**src/rtl/wb_dbg_pkg.sv**
```systemverilog
// Shared constants and state encoding for the byte-stream driven Wishbone debug master.
package wb_dbg_pkg;

    localparam logic [7:0] CMD_WR = 8'h57;
    localparam logic [7:0] CMD_RD = 8'h52;
    localparam logic [7:0] ST_OK  = 8'h4B;
    localparam logic [7:0] ST_ERR = 8'h45;

    typedef enum logic [2:0] {
        StIdle,
        StAddr,
        StData,
        StBus,
        StResp,
        StSend
    } state_e;

endpackage

```
**src/rtl/wb_dbg_master.sv**
```systemverilog
// Wishbone initiator fed by a UART byte stream: 'W' adr[4] dat[4] writes, 'R' adr[4] reads.
// Optional WB_DBG_RX_TIMEOUT_EN drops a partial command after RX_IDLE_MAX idle clocks.
module wb_dbg_master
    import wb_dbg_pkg::*;
#(
    parameter int unsigned TIMEOUT_W   = 16,
    parameter int unsigned RX_IDLE_MAX = 5000000
) (
    input  logic        clk_i,
    input  logic        rst_i,
    input  logic [7:0]  rx_data_i,
    input  logic        rx_stb_i,
    output logic [7:0]  tx_data_o,
    output logic        tx_stb_o,
    input  logic        tx_busy_i,
    output logic [31:0] wb_adr_o,
    output logic [31:0] wb_dat_o,
    input  logic [31:0] wb_dat_i,
    output logic [3:0]  wb_sel_o,
    output logic        wb_we_o,
    output logic        wb_cyc_o,
    output logic        wb_stb_o,
    input  logic        wb_ack_i,
    input  logic        wb_err_i,
    input  logic        wb_rty_i,
    output logic        busy_o,
    output logic        ovr_o
);

    if (TIMEOUT_W < 2 || RX_IDLE_MAX == 0) begin : g_bad_param
        $error("wb_dbg_master: TIMEOUT_W must be >= 2 and RX_IDLE_MAX nonzero");
    end

    // Abort on the edge where the watchdog would reach all-ones: 2^W-1 bus clocks in total.
    localparam logic [TIMEOUT_W-1:0] WdogLast = {{(TIMEOUT_W-1){1'b1}}, 1'b0};

    state_e               state_q, state_d;
    logic                 is_wr_q, is_wr_d;
    logic [1:0]           cnt_q, cnt_d;
    logic [31:0]          adr_q, adr_d;
    logic [31:0]          dat_q, dat_d;
    logic [31:0]          rdat_q, rdat_d;
    logic [7:0]           status_q, status_d;
    logic [TIMEOUT_W-1:0] wdog_q, wdog_d;
    logic                 gap_q, gap_d;
    logic                 tx_stb_q, tx_stb_d;
    logic [7:0]           tx_data_q, tx_data_d;
    logic                 ovr_q, ovr_d;
    logic                 tx_fire;

`ifdef WB_DBG_RX_TIMEOUT_EN
    localparam int unsigned IdleW = $clog2(RX_IDLE_MAX + 1);
    logic [IdleW-1:0] idle_q, idle_d;

    always_ff @(posedge clk_i) begin
        if (!rst_i) idle_q <= '0;
        else        idle_q <= idle_d;
    end
`endif

    always_ff @(posedge clk_i) begin
        if (!rst_i) state_q <= StIdle;
        else        state_q <= state_d;
    end

    always_ff @(posedge clk_i) begin
        if (!rst_i) begin
            is_wr_q   <= 1'b0;
            cnt_q     <= '0;
            adr_q     <= '0;
            dat_q     <= '0;
            rdat_q    <= '0;
            status_q  <= '0;
            wdog_q    <= '0;
            gap_q     <= 1'b0;
            tx_stb_q  <= 1'b0;
            tx_data_q <= '0;
            ovr_q     <= 1'b0;
        end else begin
            is_wr_q   <= is_wr_d;
            cnt_q     <= cnt_d;
            adr_q     <= adr_d;
            dat_q     <= dat_d;
            rdat_q    <= rdat_d;
            status_q  <= status_d;
            wdog_q    <= wdog_d;
            gap_q     <= gap_d;
            tx_stb_q  <= tx_stb_d;
            tx_data_q <= tx_data_d;
            ovr_q     <= ovr_d;
        end
    end

    // Never strobe twice in a row, even if the transmitter raises busy late.
    assign tx_fire = !tx_busy_i && !tx_stb_q;

    always_comb begin
        state_d   = state_q;
        is_wr_d   = is_wr_q;
        cnt_d     = cnt_q;
        adr_d     = adr_q;
        dat_d     = dat_q;
        rdat_d    = rdat_q;
        status_d  = status_q;
        wdog_d    = wdog_q;
        gap_d     = gap_q;
        tx_stb_d  = 1'b0;
        tx_data_d = tx_data_q;
        ovr_d     = rx_stb_i && (state_q inside {StBus, StResp, StSend});
        unique case (state_q)
            StIdle: begin
                if (rx_stb_i && (rx_data_i == CMD_WR || rx_data_i == CMD_RD)) begin
                    is_wr_d = (rx_data_i == CMD_WR);
                    cnt_d   = '0;
                    state_d = StAddr;
                end
            end
            StAddr, StData: begin
                if (rx_stb_i) begin
                    if (state_q == StAddr) adr_d = {adr_q[23:0], rx_data_i};
                    else                   dat_d = {dat_q[23:0], rx_data_i};
                    cnt_d = cnt_q + 2'd1;
                    if (cnt_q == 2'd3) begin
                        state_d = (state_q == StAddr && is_wr_q) ? StData : StBus;
                        wdog_d  = '0;
                        gap_d   = 1'b0;
                    end
                end
            end
            StBus: begin
                wdog_d = wdog_q + 1'b1;
                gap_d  = 1'b0;
                if (!gap_q && wb_err_i) begin
                    status_d = ST_ERR;
                    state_d  = StResp;
                end else if (!gap_q && wb_ack_i) begin
                    status_d = ST_OK;
                    if (!is_wr_q) rdat_d = wb_dat_i;
                    state_d  = StResp;
                end else if (wdog_q == WdogLast) begin
                    status_d = ST_ERR;
                    state_d  = StResp;
                end else if (!gap_q && wb_rty_i) begin
                    gap_d = 1'b1;
                end
            end
            StResp: begin
                if (tx_fire) begin
                    tx_stb_d  = 1'b1;
                    tx_data_d = status_q;
                    cnt_d     = '0;
                    state_d   = (is_wr_q || status_q != ST_OK) ? StIdle : StSend;
                end
            end
            StSend: begin
                if (tx_fire) begin
                    tx_stb_d  = 1'b1;
                    tx_data_d = rdat_q[31:24];
                    rdat_d    = {rdat_q[23:0], 8'h00};
                    cnt_d     = cnt_q + 2'd1;
                    if (cnt_q == 2'd3) state_d = StIdle;
                end
            end
            default: state_d = StIdle;
        endcase
`ifdef WB_DBG_RX_TIMEOUT_EN
        idle_d = '0;
        if ((state_q == StAddr || state_q == StData) && !rx_stb_i) begin
            idle_d = idle_q + 1'b1;
            if (idle_q == IdleW'(RX_IDLE_MAX - 1)) begin
                idle_d  = '0;
                state_d = StIdle;
            end
        end
`endif
    end

    always_comb begin
        wb_cyc_o  = (state_q == StBus) && !gap_q;
        wb_stb_o  = wb_cyc_o;
        wb_sel_o  = wb_cyc_o ? 4'hF : 4'h0;
        wb_we_o   = wb_cyc_o && is_wr_q;
        wb_adr_o  = adr_q;
        wb_dat_o  = dat_q;
        tx_stb_o  = tx_stb_q;
        tx_data_o = tx_data_q;
        busy_o    = (state_q != StIdle);
        ovr_o     = ovr_q;
    end

endmodule

```
**config.mk**
```make
export PLATFORM = ihp-sg13g2
export DESIGN_NAME = wb_dbg_master
export DESIGN_NICKNAME = d
export VERILOG_FILES = /design/src/rtl/wb_dbg_pkg.sv /design/src/rtl/wb_dbg_master.sv
export SDC_FILE = /design/constraint.sdc
export NUM_CORES = 1
export LEC_CHECK = 0
export BUFFER_PORTS_ARGS = -buffer_cell sg13g2_buf_2
export CORE_ASPECT_RATIO = 0.75
export CORE_MARGIN = 20
export CORE_UTILIZATION = 56
export CTS_CLUSTER_SIZE = 4
export DETAILED_ROUTE_END_ITERATION = 10
export PLACE_DENSITY = 0.9
export SYNTH_ARGS = -nofsm -noshare
export SYNTH_HDL_FRONTEND = slang
export SYNTH_SLANG_ARGS = --single-unit
```
**constraint.sdc**
```tcl
create_clock -name clk_i -period 1.5 [get_ports clk_i]
set_input_delay 0.15 -clock clk_i [delete_from_list [all_inputs] [get_ports clk_i]]
set_output_delay 0.15 -clock clk_i [all_outputs]
set_load 0.01 [all_outputs]
```
**ihp-sg13g2_excerpts/config.mk**
```make
# Some lines of ihp-sg13g2/config.mk
# The design's config.mk overrides what is set with ?=.
export DONT_USE_CELLS += \
sg13g2_lgcp_1 \
sg13g2_sighold \
sg13g2_slgcp_1 \
sg13g2_dfrbp_2
export MIN_ROUTING_LAYER    ?= Metal2
export MAX_ROUTING_LAYER    ?= Metal5
```
**ihp-sg13g2_excerpts/tech.lef**
```lef
# Some lines of ihp-sg13g2/lef/sg13g2_tech.lef
LAYER Metal1
  TYPE ROUTING ;
  DIRECTION HORIZONTAL ;
  PITCH 0.42 ;
  WIDTH 0.16 ;
END Metal1
LAYER Metal2
  TYPE ROUTING ;
  DIRECTION VERTICAL ;
  PITCH 0.48 ;
  WIDTH 0.20 ;
END Metal2
LAYER Metal3
  TYPE ROUTING ;
  DIRECTION HORIZONTAL ;
  PITCH 0.42 ;
  WIDTH 0.20 ;
END Metal3
LAYER Metal4
  TYPE ROUTING ;
  DIRECTION VERTICAL ;
  PITCH 0.48 ;
  WIDTH 0.20 ;
END Metal4
LAYER Metal5
  TYPE ROUTING ;
  DIRECTION HORIZONTAL ;
  PITCH 0.42 ;
  WIDTH 0.20 ;
END Metal5
# Some lines of ihp-sg13g2/lef/sg13g2_stdcell.lef
SITE CoreSite
  CLASS CORE ;
  SIZE 0.48 BY 3.78 ;
END CoreSite
```
**ihp-sg13g2_excerpts/setRC.tcl**
```tcl
# Some lines of ihp-sg13g2/setRC.tcl
# kohm/um and pF/um, for estimates until the routed wires are extracted.
set_layer_rc -layer Metal2 -resistance 2.53519E-03 -capacitance 1.69121E-04
set_layer_rc -layer Metal3 -resistance 1.54329E-03 -capacitance 1.82832E-04
set_layer_rc -layer Metal4 -resistance 6.31424E-04 -capacitance 1.66454E-04
set_layer_rc -layer Metal5 -resistance 6.84051E-04 -capacitance 8.57431E-05
set_wire_rc -signal -resistance 2.07259E-03 -capacitance 1.73072E-04
set_wire_rc -clock -resistance 2.48603E-03 -capacitance 1.44812E-04
```
**ihp-sg13g2_excerpts/cells.lib**
```liberty
/* Parts of the Liberty data used for synthesis and timing (excerpt, values as in the source). It
   holds, for a selection of cell families, the type with the most instances after synthesis (run
   1). Some cells of the worst setup path after synthesis (run 1) are included. Some of that path's
   arcs have their delay table, with only the index points near the path's slews and loads.
   Everything else is left out. */
/* ihp-sg13g2/lib/sg13g2_stdcell_typ_1p20V_25C.lib */
library (sg13g2_stdcell_typ_1p20V_25C) {
  delay_model : table_lookup;
  capacitive_load_unit (1,pf);
  leakage_power_unit : "1pW";
  time_unit : "1ns";
  voltage_unit : "1V";
  nom_temperature : 25;
  nom_voltage : 1.2;
  operating_conditions (sg13g2_stdcell_typ_1p20V_25C) {
    process : 1;
    temperature : 25;
    voltage : 1.2;
  }
  lu_table_template (TIMING_DELAY_7x7ds1) {
    variable_1 : input_net_transition;
    variable_2 : total_output_net_capacitance;
  }
  cell (sg13g2_a21oi_1) {
    area : 9.072;
    cell_leakage_power : 114.477;
    pin (Y) {
      direction : "output";
      function : "!((A1*A2)+B1)";
      timing () {
        related_pin : "A2";
        timing_sense : negative_unate;
        timing_type : combinational;
        cell_rise (TIMING_DELAY_7x7ds1) {
          index_1 ("0.0186, 0.0966");
          index_2 ("0.001, 0.0234");
          values ( \
            "0.0549455, 0.186451", \
            "0.0831245, 0.219637" \
          );
        }
      }
    }
    pin (A1) {
      direction : "input";
      capacitance : 0.00301392;
    }
    pin (A2) {
      direction : "input";
      capacitance : 0.00304949;
    }
    pin (B1) {
      direction : "input";
      capacitance : 0.00287829;
    }
  }
  cell (sg13g2_and2_1) {
    area : 9.072;
    cell_leakage_power : 137.61;
    pin (X) {
      direction : "output";
      function : "(A*B)";
    }
    pin (A) {
      direction : "input";
      capacitance : 0.00254256;
    }
    pin (B) {
      direction : "input";
      capacitance : 0.00253612;
    }
  }
  cell (sg13g2_buf_4) {
    area : 14.5152;
    pin (X) {
      direction : "output";
      function : "A";
      timing () {
        related_pin : "A";
        timing_sense : positive_unate;
        timing_type : combinational;
        cell_rise (TIMING_DELAY_7x7ds1) {
          index_1 ("0.0186, 0.0966, 0.174");
          index_2 ("0.001, 0.0936, 0.156");
          values ( \
            "0.0708627, 0.146472, 0.190494", \
            "0.112562, 0.189354, 0.233147", \
            "0.142069, 0.221334, 0.264958" \
          );
        }
      }
    }
    pin (A) {
      direction : "input";
      capacitance : 0.00370215;
    }
  }
  cell (sg13g2_dfrbpq_1) {
    area : 48.9888;
    cell_leakage_power : 510.516;
    pin (Q) {
      direction : "output";
      function : "IQ";
      timing () {
        related_pin : "CLK";
        timing_sense : non_unate;
        timing_type : rising_edge;
        cell_rise (TIMING_DELAY_7x7ds1) {
          index_1 ("0.0186, 0.0966, 0.174");
          index_2 ("0.001, 0.0234, 0.039");
          values ( \
            "0.156312, 0.221556, 0.264872", \
            "0.193883, 0.259702, 0.303134", \
            "0.219552, 0.28525, 0.328671" \
          );
        }
      }
    }
    pin (CLK) {
      direction : "input";
      capacitance : 0.00276968;
    }
    pin (D) {
      direction : "input";
      capacitance : 0.00141962;
    }
    pin (RESET_B) {
      direction : "input";
      capacitance : 0.00508666;
    }
    ff (IQ,IQN) {
      clear : "RESET_B'";
      clocked_on : "CLK";
      next_state : "D";
    }
  }
  cell (sg13g2_mux2_1) {
    area : 18.144;
    cell_leakage_power : 246.339;
    pin (X) {
      direction : "output";
      function : "(!S*A0)+(S*A1)";
    }
    pin (A0) {
      direction : "input";
      capacitance : 0.00278055;
    }
    pin (A1) {
      direction : "input";
      capacitance : 0.00288461;
    }
    pin (S) {
      direction : "input";
      capacitance : 0.00505031;
    }
  }
  cell (sg13g2_nand2_1) {
    area : 7.2576;
    cell_leakage_power : 81.2456;
    pin (Y) {
      direction : "output";
      function : "!(A*B)";
    }
    pin (A) {
      direction : "input";
      capacitance : 0.00288593;
    }
    pin (B) {
      direction : "input";
      capacitance : 0.00297812;
    }
  }
  cell (sg13g2_nand3_1) {
    area : 9.072;
    pin (Y) {
      direction : "output";
      function : "!(A*B*C)";
      timing () {
        related_pin : "C";
        timing_sense : negative_unate;
        timing_type : combinational;
        cell_fall (TIMING_DELAY_7x7ds1) {
          index_1 ("0.0186, 0.0966");
          index_2 ("0.001, 0.0234");
          values ( \
            "0.0571511, 0.192513", \
            "0.0828929, 0.223763" \
          );
        }
      }
    }
    pin (A) {
      direction : "input";
      capacitance : 0.00287977;
    }
    pin (B) {
      direction : "input";
      capacitance : 0.00300949;
    }
    pin (C) {
      direction : "input";
      capacitance : 0.00297917;
    }
  }
  cell (sg13g2_o21ai_1) {
    area : 9.072;
    pin (Y) {
      direction : "output";
      function : "!((A1+A2)*B1)";
      timing () {
        related_pin : "A2";
        timing_sense : negative_unate;
        timing_type : combinational;
        cell_rise (TIMING_DELAY_7x7ds1) {
          index_1 ("0.0186, 0.0966");
          index_2 ("0.001, 0.0234, 0.039");
          values ( \
            "0.0584838, 0.216364, 0.323736", \
            "0.0878974, 0.251992, 0.359716" \
          );
        }
      }
    }
    pin (A1) {
      direction : "input";
      capacitance : 0.00337155;
    }
    pin (A2) {
      direction : "input";
      capacitance : 0.0033406;
    }
    pin (B1) {
      direction : "input";
      capacitance : 0.00320963;
    }
  }
}
```
# Cells and area after synthesis (run 1), for the excerpt's cell types
# synth_cell_usage
cell_type,n,total_area_um2
dfrbpq_1,132,6466.5
mux2_1,88,1596.7
nand2_1,74,537.1
a21oi_1,68,616.9
and2_1,67,607.8
o21ai_1,25,226.8
nand3_1,23,208.7
buf_4,3,43.5
other types (25),161,1576.6
all cells,641,11880.5

# Worst setup path after synthesis (run 1), arc by arc
# Ideal clock, no wire load.
# synth_launch
path_kind,reg-to-reg
launch_clk_at_ns,0.0000
# synth_arcs
cell_type,arc,edge_in_out,input_transition_ns,fanout,load_cap_pF,cell_delay_ns,t_out_ns
dfrbpq_1,CLK to Q,rise to rise,0.0000,1,0.0087,0.1698,0.1698
buf_8,A to X,rise to rise,0.0467,10,0.0282,0.0802,0.2500
nand3b_1,C to Y,rise to fall,0.0288,1,0.0036,0.0790,0.3290
buf_4,A to X,fall to fall,0.0577,7,0.0196,0.0942,0.4232
or4_1,D to X,fall to fall,0.0311,3,0.0091,0.1761,0.5993
o21ai_1,A2 to Y,fall to rise,0.0614,1,0.0039,0.0952,0.6945
buf_4,A to X,rise to rise,0.0805,5,0.0323,0.1298,0.8243
buf_8,A to X,rise to rise,0.0508,10,0.0303,0.0830,0.9074
nand3_1,C to Y,rise to fall,0.0299,1,0.0030,0.0731,0.9804
a21oi_1,A2 to Y,fall to rise,0.0563,1,0.0014,0.0710,1.0514
# synth_path_end
arrival_ns,1.0514
required_ns,1.3738
setup_slack_ns,0.3224

==> results of run 1 <==
[where the power goes]
| group | internal (W) | switching, W |
|---|---|---|
| clock | 0.00316 | 0.00133 |
| combinational | 0.000472 | 0.000563 |
| sequential | 0.00495 | 0.0000688 |
[metrics by stage]
step                      hold WS, ns  TNS [ns]  power, W  area (sq um)  std cells
after global placement          0.273         0   0.00597         14000        913
final                          0.0416         0    0.0106         15700        979
after CTS                      0.0216         0    0.0105         15700        976
after floorplan                 0.238         0   0.00576         12800        772
after global routing           0.0272   -0.0676    0.0108         15700        979
after detailed placement        0.280         0   0.00599         14000        913
[state kept, by name (all words and copies together) (netlist names)]
register	flops
tx_stb_o	1
gap_q	1
state_q	3
status_q	3
rdat_q	32
wb_adr_o	32
ovr_o	1
wdog_q	16
cnt_q	2
is_wr_q	1
tx_data_o	8
wb_dat_o	32
[tightest hold or removal path, delay by kind of cell]
family	cells	cell delay, ns
and+or+nand+nor	1	0.04
AOI/OAI and AO/OA	1	0.09
buffers and inverters	1	0.08
[routing by layer]
layer	vias up	routed length, microns
Metal2	2591	14900
Metal5	-	12
Metal3	201	10700
Metal1	2840	-
Metal4	4	1270
[synth_stat cells, drive strengths merged]
master / number
dfrbpq: 132
mux2: 88
nand2: 74
a21oi: 68
and2: 67
buf: 55
o21ai: 25
nand3: 23
inv: 20
nor2: 16
nand2b: 9
a221oi: 6
nand3b: 6
nor3: 6
or4: 6
nand4: 5
nor2b: 5
or2: 5
or3: 5
a21o: 4
a22oi: 4
and3: 3
and4: 3
nor4: 3
tiehi: 1
xnor2: 1
xor2: 1
[cells by family after synthesis]
family	count (synthesis)	share of synthesized area, %
other	1	0.0611
multiplexers	88	13.4
buffers and inverters	75	5.47
flip-flops	132	54.4
AO/OA/AOI/OAI	107	8.63
AND/OR/NAND/NOR	236	17.7
XOR/XNOR	2	0.244
[repair_timing]
action                     in CTS  in global routing
hold buffers                   10                  0
setup buffers                   0                  3
setup endpoints to repair       0                 46
hold endpoints to repair       10                  0
resized for setup               0                  5
[worst max path at each step]
stage / start / depth (start not counted) / endpoint
3_5_place_dp: state_q[0]$_SDFFE_PN0P_ / 7 / wb_adr_o[30]$_SDFFE_PN0P_
3_3_place_gp: state_q[0]$_SDFFE_PN0P_ / 7 / rdat_q[0]$_SDFFE_PN0P_
6_report: state_q[0]$_SDFFE_PN0P_ / 8 / rdat_q[4]$_SDFFE_PN0P_
2_1_floorplan: state_q[0]$_SDFFE_PN0P_ / 9 / rdat_q[2]$_SDFFE_PN0P_
5_1_grt: state_q[0]$_SDFFE_PN0P_ / 8 / rdat_q[4]$_SDFFE_PN0P_
4_1_cts: state_q[0]$_SDFFE_PN0P_ / 7 / wb_adr_o[28]$_SDFFE_PN0P_
[cell type report]
class	instances	share of cell area (%)
clock buffers	49	9.57
clock inverters	4	0.139
inverters	20	0.693
multi-input cells	433	30.3
flip-flops and latches	132	41.2
tie cells	132	6.10
repair buffers	209	12.0
==> results by group, run 1 <==
Outcome
  • Status: finished with violations
  • Failing checks: max-fanout violations

Critical path
  • Largest stage delay, worst path: 0.24 ns
  • Worst path slowest cell: dfrbpq_1
  • R2R Path End: rdat_q[4]$_SDFFE_PN0P_
  • CP max FO: 8
  • Crit path buf inv count: 3
  • Critical Path AT: 1.65 ns
  • Crit path kind: flop to flop
  • Crit-path most repeated cell: buf_1
  • WP data required: 1.73 ns
  • Register-to-Register Path Depth: 8
  • Reg2Reg Launch Point: state_q[0]$_SDFFE_PN0P_
  • Crit path max-delay family: buffers and inverters
  • Setup crit start kind: flop
  • CP cell instances: nand3b_1, buf_1, nor4_1, a22oi_1, buf_4, buf_1, nand2_1, a21oi_1
  • Setup slack, reg-to-reg: 0.08 ns
  • Setup crit end kind: flop

GRT
  • Final global-route overflow total: 0
  • GR peak layer: Metal2
  • First-pass GRT wire length: 41,100 microns
  • Grt Metal3 use: 14.7%
  • Largest net degree at the start of global routing: 17
  • Vias in the first global route: 5,812
  • Metal2 GRT Util: 27.4%
  • GR Metal4 Demand/Resource: 0.653%
  • Antenna violations before repair: 0
  • GRT Total Usage: 10.4%

Floorplan
  • Initial core utilization: 58.5%
  • Core box area: 0.0203 sq mm
  • Die width: 208 microns
  • I/O pin cnt: 129
  • Row cnt: 32
  • Num tapcells: 0
  • Die area: 0.0346 sq mm
  • Die Y: 166 microns

CTS
  • CTS tree: built
  • Max Buffers Root-to-Sink: 3
  • Total clock sinks: 132
  • CTS root buf: buf_8
  • CTS buffer count: 49
  • Clock Pin Slew Worst Setup and Hold Paths: 0.02 ns
  • Worst-Skew Late Latency: 0.38 ns
  • H-tree Lvls: 5

Min path
  • HP Start: rx_data_i[0]
  • Hold endpoint: is_wr_q$_SDFFE_PN0P_
  • Hold Crit Depth: 3
  • Min-delay worst type: input port to flop

Synthesis
  • Post-synthesis sequential area ratio: 54.4%
  • Mean Syn Cell Area: 18.5 sq um
  • Syn Inst Count: 641
  • Yosys warning count: 1
  • Yosys top cell by area: dfrbpq_1
  • Post-synth cell types: 33
  • Mapped Area: 0.0119 sq mm
  • Top cells by area, synth: dfrbpq_1, mux2_1, a21oi_1
  • Top-area cell type share of the netlist area: 54.4%
  • Synth Register Bits: 132

STA
  • Final hold vios: 0
  • Max-fanout violation count: 1
  • F_max: 705 MHz
  • Worst Skew: 0.0202 ns
  • Unrepaired setup endpoints after global routing: true
  • Fin crit period: 1.42 ns
  • Final Cycle Share: 94.6%
  • Measured slew at the worst slew-check pin: 0.303 ns
  • Rel. slew slack: 87.9%
  • Worst setup margin: 0.0810 ns
  • # setup viols final: 0
  • Max-slew violations: 0

Final layout
  • Final core area utilization: 77.3%
  • Fill cell count: 748
  • Commonest cells after routing, fill and taps aside: buf_2, dfrbpq_1, tiehi, mux2_1, nand2_1
  • Nets: 1,024
  • Register cell area after layout: 0.00647 sq mm
  • Layout area overhead: 32.3%
  • Area occupied by multi-input gates: 0.00476 sq mm
  • Share of layout cells above drive strength 1: 20.1%
  • Ant diodes: 0
  • Commonest non-fill, non-tap cell in the layout: buf_2

Routing
  • Final wirelength: 26,900 microns
  • DRT iter0 DRCs: 347
  • Avg WL per Cell: 27.5 microns
  • DRC: 0
  • Vias: 5,636
  • Detailed Routing Iterations Pass 1: 5
  • Routed Antenna Nets: 0
  • Vias/cell: 5.76

Place
  • Gpl congestion: 0.536
  • Post-DP HPWL: 18,200 microns
  • Number of I/O port buffers: 128
  • Worst slack, placed: 0.0474 ns

Power and ir drop
  • Leakage: 424 nW
  • IR drop worst, VDD: 7.66 mV
  • Pwr dens: 672 mW/mm^2

Job
  • Max-cap viol count: 0
No activity file was read; power rests on OpenSTA's default activity.
==> run 2, diff against run 1 <==
--- a/config.mk
+++ b/config.mk
@@ -6,9 +6,11 @@
 export NUM_CORES = 1
 export LEC_CHECK = 0
 export BUFFER_PORTS_ARGS = -buffer_cell sg13g2_buf_2
+export CELL_PAD_IN_SITES_DETAIL_PLACEMENT = 1
+export CELL_PAD_IN_SITES_GLOBAL_PLACEMENT = 2
 export CORE_ASPECT_RATIO = 0.75
 export CORE_MARGIN = 20
-export CORE_UTILIZATION = 56
+export CORE_UTILIZATION = 38
 export CTS_CLUSTER_SIZE = 4
 export DETAILED_ROUTE_END_ITERATION = 10
 export PLACE_DENSITY = 0.9
==> run 2 against run 1 <==
Effect of this change: the flow still finishes with violations (max-fanout violations); non-clock buffer count is the same; largest cell class unchanged; wire length shrank 6.1%; combinational power is essentially flat; first-iteration DRC count shrank 57%; utilization shrank 25 points; highest routed layer is now Metal4; cell count is the same; hold slack lost 0.012 ns; clock power shrank 1%; critical path type is now input port to flop; count of clock-buffer cells in the layout is the same.
==> results by group, run 2 (same netlist as run 1, synthesis figures left out) <==
Outcome
  • Status: finished with violations
  • Failing checks: max-fanout violations

Critical path
  • CP max FO: 6 (-2)
  • Critical Path AT: 1.57 ns (-0.08 ns)
  • R2R Path End: rdat_q[6]$_SDFFE_PN0P_
  • Register-to-Register Path Depth: 8 (unchanged)
  • Crit path kind: input port to flop
  • Setup crit start kind: input port
  • WP data required: 1.72 ns (about the same)
  • Setup slack, reg-to-reg: 0.15 ns (+0.07 ns)
  • Reg2Reg Launch Point: state_q[0]$_SDFFE_PN0P_
  • Setup crit end kind: flop

Routing
  • Routed Antenna Nets: 0 (unchanged)
  • Vias: 5,132 (-8.9%)
  • Metal4 wire length: 141 microns (-89%)
  • Final wirelength: 25,300 microns (-6.1%)
  • DRT iter0 DRCs: 149 (-57%)
  • Routed length on Metal2: 14,600 microns (-2.3%)
  • Vias/cell: 5.24 (-8.9%)
  • WL Metal3: 10,500 microns (-1.5%)
  • Avg WL per Cell: 25.8 microns (-6.1%)
  • Detailed Routing Iterations Pass 1: 4 (-1)
  • DRC: 0 (unchanged)

CTS
  • H-tree Lvls: 5 (unchanged)
  • Worst-Skew Late Latency: 0.37 ns (about the same)
  • Max Buffers Root-to-Sink: 3 (unchanged)
  • CTS buffer count: 49 (unchanged)
  • Total clock sinks: 132 (unchanged)
  • CTS tree: built
  • CTS root buf: buf_8
  • Clock Pin Slew Worst Setup and Hold Paths: 0.02 ns (about the same)

Final layout
  • Nets: 1,024 (unchanged)
  • Register cell area after layout: 0.00647 sq mm (unchanged)
  • Fill cell count: 1,990 (+170%)
  • Commonest cells after routing, fill and taps aside: buf_2, dfrbpq_1, tiehi, mux2_1, nand2_1
  • Share of layout cells above drive strength 1: 20.3% (+0.20 points)
  • Layout area overhead: 32.7%
  • Commonest non-fill, non-tap cell in the layout: buf_2
  • Area occupied by multi-input gates: 0.00476 sq mm (about the same)
  • Ant diodes: 0 (unchanged)

GRT
  • Vias in the first global route: 5,749 (-1.1%)
  • Final global-route overflow total: 0 (unchanged)
  • GRT Total Usage: 7.19% (-3.2 points)
  • Antenna violations before repair: 0 (unchanged)
  • Largest net degree at the start of global routing: 17 (unchanged)
  • First-pass GRT wire length: 39,000 microns (-5.1%)

Power and ir drop
  • Leakage: 904 nW (+110%)
  • Pwr dens: 663 mW/mm^2 (-1.3%)
  • IR drop worst, VDD: 8.38 mV (+9.4%)

STA
  • Max-fanout violation count: 1 (unchanged)
  • Final Cycle Share: 90.1% (-4.5 points)
  • Measured slew at the worst slew-check pin: 0.294 ns (-0.00967 ns)
  • Final hold vios: 0 (unchanged)
  • F_max: 740 MHz (+5.0%)
  • WHS: 0.0293 ns (-0.0122 ns)
  • Worst setup margin: 0.149 ns (+0.0677 ns)
  • Fin crit period: 1.35 ns (-0.0677 ns)
  • Worst Skew: 0.00812 ns (-0.0121 ns)
  • Rel. slew slack: 88.3% (+0.39 points)
  • Unrepaired setup endpoints after global routing: false
  • Setup_tns: 0 ns (unchanged)
  • # setup viols final: 0 (unchanged)
  • Max-slew violations: 0 (unchanged)

Place
  • Number of I/O port buffers: 128 (unchanged)
  • Worst slack, placed: 0.0389 ns (-0.00846 ns)
  • Gpl congestion: 0.492 (-8.2%)
  • Post-DP HPWL: 19,600 microns (+7.5%)

Job
  • Max-cap viol count: 0 (unchanged)

Floorplan
  • Row cnt: 39 (+22%)
  • Initial core utilization: 39.5% (-19 points)
  • Num tapcells: 0 (unchanged)
  • Core box area: 0.0301 sq mm (+48%)
  • Die area: 0.0472 sq mm (+36%)
  • I/O pin cnt: 129 (unchanged)
  • Die Y: 193 microns (+16%)
  • Die width: 244 microns (+17%)

Min path
  • Hold Crit Depth: 3 (unchanged)
  • Hold endpoint: is_wr_q$_SDFFE_PN0P_
  • Min-delay worst type: input port to flop
  • HP Start: rx_data_i[0]
[run 2: cell types whose count changed in the layout (fill, tap and decap cells not counted)]
cell     delta
buf_1       -3
buf_2       -2
buf_4       +2
buf_8       +3
nor2b_1     +1
nor2b_2     -1
[run 2: cell type report]
cell class                 count  share of cell area [%]
clock inverter                 4                   0.138
timing repair buffer         209                    12.4
tie                          132                    6.08
clock buffer                  49                    9.54
multi-input combinational    433                    30.2
sequential                   132                    41.0
inverter                      20                   0.690
[run 2: routing by layer]
metal	share of wire (%)	up-vias	GRT usage, %
Metal2	58	2260	18.4
Metal4	0.56	0	0.0188
Metal3	42	22	11.1
Metal1	-	2850	-
Metal5	0	-	0
[run 2: repair_timing]
| item | in CTS | in global routing |
|---|---|---|
| hold buffers | 10 | 0 |
| endpoints found under the setup margin | 0 | 31 |
| gates resized for setup | 0 | 1 |
| hold endpoints to repair | 10 | 0 |
| setup buffers | 0 | 2 |
[run 2: per-stage QoR]
stage               area, sq um  instances  utilization (%)  power [W]
global route              15800        979             52.4     0.0108
detailed placement        14100        914             46.8    0.00603
floorplan                 12800        772                -    0.00576
finish                    15800        979             52.4     0.0105
global placement          14100        914             46.8    0.00602
CTS                       15700        977             52.4     0.0105
[run 2: worst max path at each step]
stage | from | to | slack, ns | depth (start not counted)
6_report | rx_stb_i | state_q[1]$_SDFFE_PN0P_ | 0.15 | 8
2_1_floorplan | state_q[0]$_SDFFE_PN0P_ | rdat_q[2]$_SDFFE_PN0P_ | 0.32 | 9
3_5_place_dp | state_q[1]$_SDFFE_PN0P_ | rdat_q[7]$_SDFFE_PN0P_ | 0.04 | 7
5_1_grt | state_q[0]$_SDFFE_PN0P_ | rdat_q[6]$_SDFFE_PN0P_ | 0.04 | 7
3_3_place_gp | state_q[1]$_SDFFE_PN0P_ | rdat_q[13]$_SDFFE_PN0P_ | 0.09 | 7
4_1_cts | state_q[1]$_SDFFE_PN0P_ | rdat_q[9]$_SDFFE_PN0P_ | 0.03 | 7
[run 2: power breakdown]
| part | switching [W] | internal [W] |
|---|---|---|
| Clock | 0.00128 | 0.00316 |
| Combinational | 0.000529 | 0.000474 |
| Sequential | 0.0000603 | 0.00495 |
| Total | 0.00187 | 0.00859 |
[run 2: critical path: stages]
cell and delay, ns:
dlygate4sd3_1 0.36, buf_2 0.12, nand2b_1 0.08, or4_1 0.22, a221oi_1 0.23, buf_1 0.17, nand3_1 0.11, a221oi_1 0.14
